File: src/rtl/vga_pkg.sv
// Shared timing constants, lock-FSM state type and CRC helper for the VGA
// sync decoder.
package vga_pkg;

  localparam int CW          = 11;
  localparam int H_TOTAL     = 1041;
  localparam int H_SYNC      = 120;
  localparam int V_TOTAL     = 667;
  localparam int V_SYNC      = 6;
  localparam int H_ACTIVE    = 800;
  localparam int V_ACTIVE    = 600;
  localparam int LOCK_FRAMES = 2;

  localparam logic [15:0] CRC_POLY = 16'h1021;
  localparam logic [15:0] CRC_INIT = 16'hFFFF;

  typedef enum logic [1:0] {
    SEARCH,
    MEASURE,
    LOCKED
  } sync_state_t;

  // CRC-16-CCITT over one 24-bit pixel, MSB first.
  function automatic logic [15:0] crc16_px(input logic [15:0] crc, input logic [23:0] data);
    logic [15:0] c;
    c = crc;
    for (int i = 23; i >= 0; i--) begin
      if (c[15] ^ data[i]) c = {c[14:0], 1'b0} ^ CRC_POLY;
      else                 c = {c[14:0], 1'b0};
    end
    return c;
  endfunction

endpackage

File: src/rtl/vga_edge_det.sv
// Two-stage input register with single-cycle rise/fall pulses derived from
// the two registered samples.
module vga_edge_det #(
  parameter logic RST_VAL = 1'b1
) (
  input  logic clk,
  input  logic rst,
  input  logic d,
  output logic s1,
  output logic rise,
  output logic fall
);

  logic s2;

  // NOTE: sequential state uses non-blocking assignments so every register
  // samples the pre-edge value of its neighbours.
  always_ff @(posedge clk or posedge rst) begin
    if (rst) begin
      s1 <= RST_VAL;
      s2 <= RST_VAL;
    end else begin
      s1 <= d;
      s2 <= s1;
    end
  end

  assign rise = s1 & ~s2;
  assign fall = s2 & ~s1;

endmodule

File: src/rtl/vga_sync_decoder.sv
// Receive-side VGA timing monitor: pixel coordinates, line/frame measurement
// and a lock FSM. Define VGA_DEC_CRC_EN to add the per-frame pixel CRC.
module vga_sync_decoder
  import vga_pkg::*;
#(
  parameter int H_TOTAL     = vga_pkg::H_TOTAL,
  parameter int H_SYNC      = vga_pkg::H_SYNC,
  parameter int V_TOTAL     = vga_pkg::V_TOTAL,
  parameter int V_SYNC      = vga_pkg::V_SYNC,
  parameter int LOCK_FRAMES = vga_pkg::LOCK_FRAMES,
  parameter int CW          = vga_pkg::CW
) (
  input  logic          clk,
  input  logic          rst,
  input  logic          hsync_in,
  input  logic          vsync_in,
  input  logic          blank_in,
  input  logic [7:0]    red_in,
  input  logic [7:0]    green_in,
  input  logic [7:0]    blue_in,
  output logic [CW-1:0] pix_x,
  output logic [CW-1:0] pix_y,
  output logic          pix_valid,
  output logic [7:0]    pix_r,
  output logic [7:0]    pix_g,
  output logic [7:0]    pix_b,
  output logic          frame_start,
  output logic          locked,
  output logic          timing_err,
  output logic [CW-1:0] h_period,
  output logic [CW-1:0] v_period,
  output logic [7:0]    err_count
`ifdef VGA_DEC_CRC_EN
  ,
  output logic [15:0]   frame_crc
`endif
);

  localparam int GW = $clog2(LOCK_FRAMES + 1);
  localparam logic [CW-1:0] CNT_MAX   = '1;
  localparam logic [CW-1:0] H_TOTAL_C = CW'(H_TOTAL);
  localparam logic [CW-1:0] H_SYNC_C  = CW'(H_SYNC);
  localparam logic [CW-1:0] V_TOTAL_C = CW'(V_TOTAL);
  localparam logic [CW-1:0] V_SYNC_C  = CW'(V_SYNC);
  localparam logic [GW-1:0] LOCK_C    = GW'(LOCK_FRAMES);

  function automatic logic [CW-1:0] sat_inc(input logic [CW-1:0] v);
    return (v == CNT_MAX) ? v : v + 1'b1;
  endfunction

  logic hs1, he, ls;
  logic vs1, ve, fs;
  logic bl1, be, bf;
  logic [23:0]   rgb_s1;
  logic [CW-1:0] h_cnt, v_cnt, hs_w, hs_meas, vs_w, vs_meas, h_line;
  logic [GW-1:0] good_cnt, good_inc;
  logic          match;
  sync_state_t   state;

  vga_edge_det u_hs (.clk(clk), .rst(rst), .d(hsync_in), .s1(hs1), .rise(he), .fall(ls));
  vga_edge_det u_vs (.clk(clk), .rst(rst), .d(vsync_in), .s1(vs1), .rise(ve), .fall(fs));
  vga_edge_det u_bl (.clk(clk), .rst(rst), .d(blank_in), .s1(bl1), .rise(be), .fall(bf));

  assign h_line   = sat_inc(h_cnt);
  assign good_inc = good_cnt + 1'b1;
  // Frame checks use the line count just completed, not last frame's v_period.
  assign match = (v_cnt == V_TOTAL_C) && (h_period == H_TOTAL_C) &&
                 (hs_meas == H_SYNC_C) && (vs_meas == V_SYNC_C);

  always_ff @(posedge clk or posedge rst) begin
    if (rst) begin
      rgb_s1 <= '0;   h_cnt <= '0;    h_period <= '0; hs_w <= '0; hs_meas <= '0;
      v_cnt <= '0;    v_period <= '0; vs_w <= '0;     vs_meas <= '0;
      pix_x <= '0;    pix_y <= '0;    pix_valid <= 1'b0;
      pix_r <= '0;    pix_g <= '0;    pix_b <= '0;    frame_start <= 1'b0;
    end else begin
      rgb_s1 <= {red_in, green_in, blue_in};

      if (ls) begin
        h_cnt    <= '0;
        h_period <= h_line;
      end else begin
        h_cnt <= sat_inc(h_cnt);
      end
      if (he) begin
        hs_meas <= hs_w;
        hs_w    <= '0;
      end else if (!hs1) begin
        hs_w <= sat_inc(hs_w);
      end

      if (fs) begin
        v_period <= v_cnt;
        v_cnt    <= '0;
      end else if (ls) begin
        v_cnt <= sat_inc(v_cnt);
      end
      if (ve) begin
        vs_meas <= vs_w;
        vs_w    <= '0;
      end else if (ls && !vs1) begin
        vs_w <= sat_inc(vs_w);
      end

      pix_valid             <= !bl1;
      {pix_r, pix_g, pix_b} <= rgb_s1;
      // The first active cycle of a line holds column 0; later ones advance.
      if (be)              pix_x <= '0;
      else if (!bl1 && !bf) pix_x <= sat_inc(pix_x);
      if (fs)                       pix_y <= '0;
      else if (be && pix_x != '0)   pix_y <= sat_inc(pix_y);

      frame_start <= fs;
    end
  end

  always_ff @(posedge clk or posedge rst) begin
    if (rst) begin
      state      <= SEARCH;
      good_cnt   <= '0;
      locked     <= 1'b0;
      timing_err <= 1'b0;
      err_count  <= '0;
    end else begin
      timing_err <= 1'b0;
      if (h_cnt == CNT_MAX) begin
        state    <= SEARCH;
        good_cnt <= '0;
        locked   <= 1'b0;
      end else begin
        case (state)
          SEARCH: if (fs) begin
            state    <= MEASURE;
            good_cnt <= '0;
          end
          MEASURE: if (fs) begin
            if (!match) begin
              good_cnt <= '0;
            end else if (good_inc == LOCK_C) begin
              state    <= LOCKED;
              locked   <= 1'b1;
              good_cnt <= '0;
            end else begin
              good_cnt <= good_inc;
            end
          end
          LOCKED: if ((ls && h_line != H_TOTAL_C) || (fs && !match)) begin
            timing_err <= 1'b1;
            if (err_count != 8'hFF) err_count <= err_count + 1'b1;
            locked   <= 1'b0;
            state    <= MEASURE;
            good_cnt <= '0;
          end
          default: state <= SEARCH;
        endcase
      end
    end
  end

`ifdef VGA_DEC_CRC_EN
  logic [15:0] crc_acc;

  always_ff @(posedge clk or posedge rst) begin
    if (rst) begin
      crc_acc   <= CRC_INIT;
      frame_crc <= '0;
    end else if (fs) begin
      frame_crc <= crc_acc;
      crc_acc   <= CRC_INIT;
    end else if (pix_valid) begin
      crc_acc <= crc16_px(crc_acc, {pix_r, pix_g, pix_b});
    end
  end
`endif

endmodule

File: config.mk
export PLATFORM = ihp-sg13g2
export DESIGN_NAME = vga_sync_decoder
export DESIGN_NICKNAME = d
export VERILOG_FILES = /design/src/rtl/vga_pkg.sv /design/src/rtl/vga_edge_det.sv /design/src/rtl/vga_sync_decoder.sv
export SDC_FILE = /design/constraint.sdc
export NUM_CORES = 1
export LEC_CHECK = 0
export BUFFER_PORTS_ARGS = -buffer_cell sg13g2_buf_4
export CAP_MARGIN = 20
export CORE_MARGIN = 20
export CORE_UTILIZATION = 50
export CTS_BUF_LIST = sg13g2_buf_16
export DETAILED_ROUTE_END_ITERATION = 12
export PLACE_DENSITY = 0.74
export SLEW_MARGIN = 20
export SYNTH_ARGS = -nofsm -noshare
export SYNTH_HDL_FRONTEND = slang
export SYNTH_SLANG_ARGS = --single-unit
export TNS_END_PERCENT = 50
File: constraint.sdc
create_clock -name clk -period 5.2 [get_ports clk]
set_clock_uncertainty 0.15 [all_clocks]
set_input_delay 0.52 -clock clk [delete_from_list [all_inputs] [get_ports clk]]
set_output_delay 0.52 -clock clk [all_outputs]
set_load 0.005 [all_outputs]
==> results.sh, run 1 <==
export IMPL_io_buffers=108
export IMPL_numCtsBuffers=49
export IMPL_critical_path_endpoint_type="flop"
export IMPL_antenna_cells=0
export IMPL_drt_initial_drc_count=289
export IMPL_overall_power_after_layout_uw=4030
export IMPL_globalplace_congestion=0.549
export IMPL_r2r_start="h_cnt[0]"
export IMPL_syn_area_per_cell_um2=21.6
export IMPL_timing_max_slew_rel_slack_pct=83.2
export IMPL_rsz0062_at_grt="false"
export IMPL_achievable_frequency_ghz=0.490
export IMPL_ctsLongestPathBuffers=3
export IMPL_worst_setup_hold_path_clk_slew_ns=0.02
export IMPL_tns_setup_ns=0
export IMPL_clockRootBuffer="sg13g2_buf_16"
export IMPL_n_tap_cell=0
export IMPL_design_core_area_um2=25800
export IMPL_post_synth_main_area_contributors="sg13g2_dfrbpq_1, sg13g2_mux2_1, sg13g2_nor2_1, sg13g2_xor2_1, sg13g2_xnor2_1"
export IMPL_io_pin_count=109
export IMPL_route_vias_total=4989
export IMPL_critical_path_peak_fanout=7
export IMPL_final_min_period_over_clock_period_pct=39.3
export IMPL_synth_seq_cells=180
export IMPL_whs_endpoint="pix_r[4]"
export IMPL_post_drt_via_cell_ratio=6.22
export IMPL_postCtsSetupBuffers=0
export IMPL_cts_hold_fix_buffers=0
export IMPL_cp_slowest_cell="sg13g2_nor4_2"
export IMPL_worstMarginPinSlew_ns=0.422
export IMPL_cp_required_ns=5.20
export IMPL_tritoncts_num_sinks=180
export IMPL_timing_critical_path_cells="nand4_1 > nor4_2 > nand2b_1 > nor3_1 > a22oi_1 > nor3_1 > xor2_1"
export IMPL_min_delay_path_depth=0
export IMPL_yosysWarnings=1
export IMPL_sequential_element_share_of_the_synthesized_area_pct=66.3
export IMPL_fill_cells=1097
export IMPL_setup_worst_path_start_class="flop"
export IMPL_grt_max_degree=17
export IMPL_netlist_instances=616
export IMPL_via_count_of_the_first_global_routing_pass=5142
export IMPL_postCtsResizedCells=0
export IMPL_detail_route_first_pass_iterations=4
export IMPL_p_leak_uw=0.699
export IMPL_synthesis_area_um2=13300
export IMPL_proportion_of_layout_cells_with_a_drive_suffix_above_1_pct=21.4
export IMPL_critical_path_class="reg -> reg"
export IMPL_timing_reg2reg_setup_slack_ns=3.16
export IMPL_power_per_cell_area_nw_per_um2=234
export IMPL_global_route_usage_total_pct=7.74
export IMPL_worstSkewPairLatency_ns=0.29
export IMPL_post_dp_hpwl_mm=16.9
export IMPL_drv_fanout=1
export IMPL_placedInstanceArea_um2=15000
export IMPL_grt_overflow_total=0
export IMPL_timing_critical_path_slowest_cell_delay_ns=0.45
export IMPL_synthTopCellsByCount="sg13g2_dfrbpq_1, sg13g2_nor2_1, sg13g2_nand2_1"
export IMPL_cp_common_cell="sg13g2_nor3_1"
export IMPL_effective_utilization_at_floorplan_pct=51.5
export IMPL_area_delta_synth_final_pct=29.6
export IMPL_fp_dieArea_um2=41300
export IMPL_status="finished, violations left"
export IMPL_postRouteWirelength_mm=23.7
export IMPL_peakVddDrop_uv=2410
export IMPL_synthMostInstantiatedCell="sg13g2_dfrbpq_1"
export IMPL_min_path_type="reg -> reg"
export IMPL_cts_tree="built"
export IMPL_r2r_worst_path_cells=7
export IMPL_maximum_level_of_the_cts_h_tree=5
export IMPL_wire_per_inst_um=29.6
export IMPL_timing_max_cap_violations=0
export IMPL_failing_checks="fanout limit"
export IMPL_route_antenna_remaining_nets=0
export IMPL_yosysTopAreaCell="sg13g2_dfrbpq_1"
export IMPL_finalInstanceArea_um2=17200
export IMPL_postSynthNetCount=645
export IMPL_die_width_um=203
export IMPL_hold_path_startpoint="rgb_s1[20]"
export IMPL_grt_antenna_before_repair=0
export IMPL_finalMaxSlewViolations=0
export IMPL_rows=42
export IMPL_grt_first_pass_wirelength_mm=37.1
export IMPL_distinct_cell_type_count_of_the_synthesized_netlist=35
export IMPL_worstPathArrival_ns=2.04
export IMPL_endpoints_failing_hold=0
export IMPL_ys_dominant_reg_cell="sg13g2_dfrbpq_1"
export IMPL_setup_violations_final=0
export IMPL_drc_errors=0
export IMPL_die_height_um=203
export IMPL_synthDominantCellAreaShare_pct=66.3
export IMPL_worst_r2r_endpoint="err_count[3]"
export IMPL_design_final_nets=821
export IMPL_timing_final_crit_period_ns=2.04
==> critical path: cells and delay by family (launching register included) <==
kind	cells	cell delay [ns]
and+or+nand+nor	5	1.16
xor gates and xnor gates	1	0.11
AOI/OAI and AO/OA	1	0.25
DFF	1	0.22
==> placed cells by master, fill, tap and decap left out <==
| cell type | synthesis | routed |
|---|---|---|
| sg13g2_a21o_1 | 3 | 3 |
| sg13g2_a21oi_1 | 18 | 18 |
| sg13g2_a21oi_2 | 4 | 4 |
| sg13g2_a221oi_1 | 1 | 1 |
| sg13g2_a22oi_1 | 3 | 3 |
| sg13g2_and2_1 | 9 | 9 |
| sg13g2_and3_1 | 2 | 2 |
| sg13g2_and3_2 | 1 | 1 |
| sg13g2_and4_1 | 11 | 11 |
| sg13g2_buf_1 | 20 | 45 |
| sg13g2_buf_16 | 0 | 49 |
| sg13g2_buf_4 | 4 | 108 |
| sg13g2_dfrbpq_1 | 180 | 180 |
| sg13g2_inv_1 | 25 | 37 |
| sg13g2_mux2_1 | 35 | 35 |
| sg13g2_mux2_2 | 1 | 1 |
| sg13g2_nand2_1 | 42 | 42 |
| sg13g2_nand2_2 | 1 | 1 |
| sg13g2_nand2b_1 | 14 | 14 |
| sg13g2_nand3_1 | 26 | 26 |
| sg13g2_nand4_1 | 17 | 17 |
| sg13g2_nor2_1 | 73 | 73 |
| sg13g2_nor2_2 | 2 | 2 |
| sg13g2_nor2b_1 | 12 | 12 |
| sg13g2_nor3_1 | 18 | 18 |
| sg13g2_nor3_2 | 3 | 3 |
| sg13g2_nor4_1 | 6 | 6 |
| sg13g2_nor4_2 | 2 | 2 |
| sg13g2_o21ai_1 | 20 | 20 |
| sg13g2_or2_1 | 3 | 3 |
| sg13g2_or3_1 | 1 | 1 |
| sg13g2_or4_1 | 3 | 3 |
| sg13g2_or4_2 | 1 | 1 |
| sg13g2_xnor2_1 | 23 | 23 |
| sg13g2_xor2_1 | 28 | 28 |
==> final cells by class <==
| cell class | instances | area (µm²) | share of cell area [%] |
|---|---|---|---|
| timing repair buffer | 153 | 1890 | 11.0 |
| clock inverter | 12 | 65.3 | 0.379 |
| clock buffer | 49 | 2220 | 12.9 |
| sequential | 180 | 8820 | 51.1 |
| multi-input combinational | 383 | 4110 | 23.8 |
| inverter | 25 | 136 | 0.789 |
==> kinds of logic (layout without fill, tap and decap cells) <==
kind of cell              count (synthesis)  count (layout)  share of synthesized area [%]
and+or+nand+nor                         247             247                           16.7
DFF                                     180             180                           66.3
muxes                                    36              36                           4.92
buffers and inverters                    53             239                           2.82
AOI/OAI and AO/OA                        49              49                           3.67
xor gates and xnor gates                 51              51                           5.57
==> worst max path at each step <==
stage | from | endpoint | slack, ns | cells after the start
after global routing | h_cnt[0] | err_count[1] | 2.96 | 7
after global placement | rst | err_count[2] | 3.00 | 8
after CTS | h_cnt[0] | err_count[3] | 3.16 | 7
after floorplan | rst | err_count[0] | 1.27 | 1
after detailed placement | rst | err_count[3] | 2.94 | 8
final | h_cnt[0] | err_count[3] | 3.16 | 7
==> registers in the layout, summed over array words and instances (netlist names), 11 cells and up <==
register,flops
rgb_s1,24
h_cnt,11
h_period,11
hs_meas,11
hs_w,11
pix_x,11
pix_y,11
v_cnt,11
v_period,11
vs_meas,11
vs_w,11
==> metal layers <==
layer   wire [µm]  track usage [%]  vias to the layer above
Metal1          -                -                     2596
Metal3      10300             11.9                       95
Metal2      12800             19.9                     2298
Metal4        664            0.149                        0
Metal5          0                0                        -
==> metrics by stage <==
stage          worst slack (ns)  utilization [%]  hold slack, ns  cells
4_1_cts                    3.16             66.8          0.0360    802
6_report                   3.16             66.8          0.0371    802
3_3_place_gp               3.00             57.9          0.0338    741
5_1_grt                    2.96             66.8          0.0268    802
2_1_floorplan              1.27                -          0.0336    616
3_5_place_dp               2.94             57.9          0.0342    741
==> power by group <==
| group | switching (µW) | internal, µW |
|---|---|---|
| Combinational | 70.3 | 81.5 |
| Sequential | 44.5 | 1950 |
| Clock | 509 | 1370 |
No activity file was read; power rests on OpenSTA's default activity.
==> inputs of run 2 (changes only) <==
clock period = 2.15 ns   (was 5.2 ns; I/O delays follow)
==> results.sh, run 2 (synthesis gave the netlist of run 1 again) <==
export IMPL_grt_first_pass_wirelength_mm=41.1
export IMPL_ctsLongestPathBuffers=3
export IMPL_worst_slack_at_placement_ns=0.319
export IMPL_internal_power_uw=8270
export IMPL_r2r_start="h_cnt[0]"
export IMPL_setup_worst_path_start_class="flop"
export IMPL_hold_worst_slack_ns=0.0388
export IMPL_die_width_um=203
export IMPL_hold_path_startpoint="rgb_s1[1]"
export IMPL_tritoncts_num_sinks=180
export IMPL_peakVddDrop_uv=6330
export IMPL_fill_cells=1014
export IMPL_design_core_area_um2=25800
export IMPL_p_leak_uw=0.691
export IMPL_power_share_sequential_pct=49.2
export IMPL_achievable_frequency_ghz=0.538
export IMPL_grt_antenna_before_repair=0
export IMPL_overall_power_after_layout_uw=9820
export IMPL_globalplace_congestion=0.549
export IMPL_endpoints_failing_hold=0
export IMPL_effective_utilization_at_floorplan_pct=51.5
export IMPL_tns_setup_ns=0
export IMPL_grt_overflow_total=0
export IMPL_wire_per_inst_um=31.6
export IMPL_clockRootBuffer="sg13g2_buf_16"
export IMPL_worst_setup_hold_path_clk_slew_ns=0.02
export IMPL_design_final_nets=849
export IMPL_die_height_um=203
export IMPL_finalInstanceArea_um2=17700
export IMPL_biggest_register="rgb_s1"
export IMPL_timing_final_crit_period_ns=1.86
export IMPL_failing_checks="fanout limit"
export IMPL_timing_max_slew_rel_slack_pct=83.8
export IMPL_grt_max_degree=17
export IMPL_layout_cells_most_common="sg13g2_dfrbpq_1"
export IMPL_post_dp_hpwl_mm=17.3
export IMPL_post_drt_via_cell_ratio=6.24
export IMPL_cp_required_ns=2.14
export IMPL_antenna_cells=0
export IMPL_final_min_period_over_clock_period_pct=86.4
export IMPL_detail_route_first_pass_iterations=4
export IMPL_route_vias_total=5178
export IMPL_io_pin_count=109
export IMPL_drc_errors=0
export IMPL_global_route_usage_total_pct=8.63
export IMPL_setup_worst_path_start="h_cnt[0]"
export IMPL_cts_hold_fix_buffers=27
export IMPL_rows=42
export IMPL_postCtsResizedCells=0
export IMPL_critical_path_endpoint_type="flop"
export IMPL_postRouteWirelength_mm=26.2
export IMPL_n_tap_cell=0
export IMPL_finalMaxSlewViolations=0
export IMPL_numCtsBuffers=49
export IMPL_via_count_of_the_first_global_routing_pass=5422
export IMPL_layout_cells_most_common_list="sg13g2_dfrbpq_1, sg13g2_buf_4, sg13g2_nor2_1, sg13g2_buf_16, sg13g2_buf_1"
export IMPL_timing_max_cap_violations=0
export IMPL_worstPathArrival_ns=1.85
export IMPL_io_buffers=108
export IMPL_fp_dieArea_um2=41300
export IMPL_route_antenna_remaining_nets=0
export IMPL_worstMarginPinSlew_ns=0.405
export IMPL_drv_fanout=1
export IMPL_power_share_clock_pct=46.5
export IMPL_proportion_of_layout_cells_with_a_drive_suffix_above_1_pct=21.1
export IMPL_critical_path_peak_fanout=6
export IMPL_worst_slack_ns=0.292
export IMPL_cts_tree="built"
export IMPL_power_per_cell_area_nw_per_um2=555
export IMPL_switching_power_uw=1550
export IMPL_maximum_level_of_the_cts_h_tree=5
export IMPL_largest_reg_flops=24
export IMPL_rsz0062_at_grt="false"
export IMPL_gate_power_share_pct=4.2
export IMPL_critical_path_class="reg -> reg"
export IMPL_drt_initial_drc_count=269
export IMPL_postCtsSetupBuffers=0
export IMPL_status="finished, violations left"
export IMPL_switch_share_pct=15.8
export IMPL_min_path_type="reg -> reg"
export IMPL_setup_violations_final=0
export IMPL_area_delta_synth_final_pct=33.1
export IMPL_worstSkewPairLatency_ns=0.30
export IMPL_placedInstanceArea_um2=15000
run 2: worst max-delay path, cell delays in order (launching register included):
cell and delay (ns):
sg13g2_dfrbpq_1 0.22, sg13g2_nand4_1 0.33, sg13g2_nor3_2 0.19, sg13g2_a21oi_2 0.11
sg13g2_or4_2 0.24, sg13g2_a22oi_1 0.26, sg13g2_nor3_1 0.11, sg13g2_xor2_1 0.11
run 2: stage by stage:
| stage | cells | utilization (%) |
|---|---|---|
| 2_1_floorplan | 616 | - |
| 3_3_place_gp | 742 | 57.9 |
| 3_5_place_dp | 742 | 57.9 |
| 4_1_cts | 830 | 68.5 |
| 5_1_grt | 830 | 68.5 |
| 6_report | 830 | 68.5 |
run 2: final cells by class:
| class | count | area (µm²) | share of cell area [%] |
|---|---|---|---|
| clock buffers | 49 | 2220 | 12.6 |
| repair buffers | 181 | 2350 | 13.3 |
| multi-input cells | 383 | 4110 | 23.2 |
| clock inverters | 12 | 65.3 | 0.369 |
| flip-flops and latches | 180 | 8820 | 49.8 |
| inverters | 25 | 138 | 0.779 |
run 2: path summary, 6_finish.rpt:
| check | slack (ns) | to | depth (start not counted) |
|---|---|---|---|
| min in group asynchronous | 0.17 | vs_meas[10] | 3 |
| min reg2reg | 0.04 | pix_b[1] | 0 |
| max | 0.29 | err_count[3] | 7 |
| min | 0.04 | pix_b[1] | 0 |
| max in group asynchronous | 1.12 | pix_b[3] | 5 |
| max reg2reg | 0.29 | err_count[3] | 7 |
run 2: routing by layer:
layer   part of all wire (%)  wire length [µm]  track usage, %  vias to the layer above
Metal2                    57             14900            23.1                     2411
Metal1                     -                 -               -                     2643
Metal4                   1.9               504               0                        0
Metal3                    41             10900            12.6                      124
Metal5                     0                 0               0                        -
run 2: power by group through the flow:
stage          registers [µW]  logic, µW  clock network, µW
2_1_floorplan            4830        199                  0
3_3_place_gp             4850        362                  0
3_5_place_dp             4860        372                  0
4_1_cts                  4830        415               4580
5_1_grt                  4850        455               4740
6_report                 4830        416               4570
==> inputs of run 3 (changes only) <==
--- a/config.mk
+++ b/config.mk
@@ -8,6 +8,6 @@
 export BUFFER_PORTS_ARGS = -buffer_cell sg13g2_buf_4
-export CAP_MARGIN = 20
+export CAP_MARGIN = 40
 export CORE_MARGIN = 20
 export CORE_UTILIZATION = 50
-export CTS_BUF_LIST = sg13g2_buf_16
+export CTS_BUF_LIST = sg13g2_buf_4
 export DETAILED_ROUTE_END_ITERATION = 12
==> constraint.sdc (replaced) <==
create_clock -name clk -period 2.15 [get_ports clk]
set_clock_uncertainty 0.15 [all_clocks]
set_input_delay 0.1075 -clock clk [delete_from_list [all_inputs] [get_ports clk]]
set_output_delay 0.1075 -clock clk [all_outputs]
set_load 0.005 [all_outputs]
==> results.sh, run 3 (synthesis gave the netlist of run 1 again) <==
export IMPL_status="finished, violations left"
export IMPL_failing_checks="fanout limit"
export IMPL_design_core_area_um2=25800
export IMPL_post_dp_hpwl_mm=17.3
export IMPL_cp_required_ns=2.26
export IMPL_power_share_sequential_pct=69.6
export IMPL_postCtsSetupBuffers=0
export IMPL_clockRootBuffer="sg13g2_buf_4"
export IMPL_tns_setup_ns=0
export IMPL_internal_power_uw=5790
export IMPL_setup_worst_path_start_class="flop"
export IMPL_cts_tree="built"
export IMPL_die_height_um=203
export IMPL_worstPathArrival_ns=1.98
export IMPL_global_route_usage_total_pct=7.87
export IMPL_grt_antenna_before_repair=0
export IMPL_globalplace_congestion=0.553
export IMPL_design_final_nets=867
export IMPL_switch_share_pct=16.0
export IMPL_fp_dieArea_um2=41300
export IMPL_hold_worst_slack_ns=0.0321
export IMPL_route_vias_total=5160
export IMPL_timing_final_crit_period_ns=1.87
export IMPL_postRouteWirelength_mm=24.8
export IMPL_via_count_of_the_first_global_routing_pass=5294
export IMPL_power_share_clock_pct=24.2
export IMPL_drt_initial_drc_count=300
export IMPL_rsz0062_at_grt="false"
export IMPL_die_width_um=203
export IMPL_rows=42
export IMPL_critical_path_peak_fanout=6
export IMPL_post_drt_via_cell_ratio=6.08
export IMPL_critical_path_endpoint_type="flop"
export IMPL_finalMaxSlewViolations=0
export IMPL_critical_path_class="reg -> reg"
export IMPL_gate_power_share_pct=6.2
export IMPL_p_leak_uw=0.718
export IMPL_timing_max_cap_violations=0
export IMPL_power_per_cell_area_nw_per_um2=419
export IMPL_peakVddDrop_uv=3470
export IMPL_layout_cells_most_common="sg13g2_dfrbpq_1"
export IMPL_grt_first_pass_wirelength_mm=37.9
export IMPL_tritoncts_num_sinks=180
export IMPL_min_path_type="reg -> reg"
export IMPL_final_min_period_over_clock_period_pct=87.0
export IMPL_worstMarginPinSlew_ns=0.391
export IMPL_io_buffers=108
export IMPL_effective_utilization_at_floorplan_pct=51.5
export IMPL_switching_power_uw=1110
export IMPL_n_tap_cell=0
export IMPL_endpoints_failing_hold=0
export IMPL_finalInstanceArea_um2=16500
export IMPL_area_delta_synth_final_pct=23.8
export IMPL_grt_max_degree=17
export IMPL_drc_errors=0
export IMPL_setup_violations_final=0
export IMPL_maximum_level_of_the_cts_h_tree=5
export IMPL_grt_overflow_total=0
export IMPL_worstSkewPairLatency_ns=0.40
export IMPL_largest_reg_flops=24
export IMPL_antenna_cells=0
export IMPL_proportion_of_layout_cells_with_a_drive_suffix_above_1_pct=20.8
export IMPL_detail_route_first_pass_iterations=4
export IMPL_io_pin_count=109
export IMPL_placedInstanceArea_um2=15000
export IMPL_achievable_frequency_ghz=0.535
export IMPL_route_antenna_remaining_nets=0
export IMPL_layout_cells_most_common_list="sg13g2_dfrbpq_1, sg13g2_buf_4, sg13g2_nor2_1, sg13g2_dlygate4sd3_1, sg13g2_buf_1"
export IMPL_wire_per_inst_um=29.2
export IMPL_ctsLongestPathBuffers=3
export IMPL_drv_fanout=1
export IMPL_timing_max_slew_rel_slack_pct=84.4
export IMPL_worst_setup_hold_path_clk_slew_ns=0.05
export IMPL_numCtsBuffers=49
export IMPL_biggest_register="rgb_s1"
-- run 3: cell types whose count changed in the layout (fill, tap and decap cells not counted) --
| cell | delta |
|---|---|
| sg13g2_buf_2 | +1 |
| sg13g2_dlygate4sd3_1 | +17 |
| sg13g2_buf_4 | +49 |
| sg13g2_buf_16 | -49 |
-- run 3: power by group through the flow --
stage | clock network (µW) | registers (µW) | logic [µW]
6_report | 1670 | 4800 | 427
5_1_grt | 1840 | 4810 | 465
4_1_cts | 1660 | 4800 | 409
3_5_place_dp | 0 | 4850 | 373
3_3_place_gp | 0 | 4850 | 362
2_1_floorplan | 0 | 4830 | 199
-- run 3: worst max-delay path: stages, from the launching register on --
cell,delay (ns)
sg13g2_dfrbpq_1,0.23
sg13g2_nand4_1,0.34
sg13g2_nor3_2,0.20
sg13g2_a21oi_2,0.11
sg13g2_or4_2,0.25
sg13g2_a22oi_1,0.24
sg13g2_nor3_1,0.11
sg13g2_xor2_1,0.11
-- run 3: per-stage QoR --
stage	std cells	power, µW	util [%]	worst slack (ns)
2_1_floorplan	616	5030	-	0.130
3_3_place_gp	743	5210	58.0	0.393
3_5_place_dp	743	5230	58.0	0.311
4_1_cts	832	6870	62.8	0.291
5_1_grt	848	7120	63.8	0.159
6_report	848	6900	63.8	0.279
-- run 3: worst paths after layout --
kind	from	end	slack, ns	cells past startpoint
max in group asynchronous	rst	timing_err	0.97	6
worst max-delay path	h_cnt[0]	err_count[3]	0.28	7
min in group asynchronous	rst	vs_w[3]	0.35	4
worst min-delay path	rgb_s1[11]	pix_g[3]	0.03	0
worst min register to register	rgb_s1[11]	pix_g[3]	0.03	0
worst max register to register	h_cnt[0]	err_count[3]	0.28	7
-- run 3: per-layer routing --
layer   track usage [%]  vias to the layer above  routed length (µm)  share of wire [%]
Metal5                0                        -                   0                  0
Metal4           0.0852                        0                 449                1.8
Metal3             11.5                       94               10200                 41
Metal2             21.0                     2373               14100                 57
Metal1                -                     2693                   -                  -
-- run 3: area by class of cell --
type,count,area (µm²)
Multi-Input combinational cell,383,4110
Timing Repair Buffer,199,2630
Inverter,25,138
Fill cell,1138,9360
Clock buffer,49,711
Sequential cell,180,8820
Clock inverter,12,65.3
-- run 3: timing repair --
item,4_1_cts,5_1_grt
gates resized for setup,0,0
hold buffers,28,16
endpoints found under the hold margin,49,16
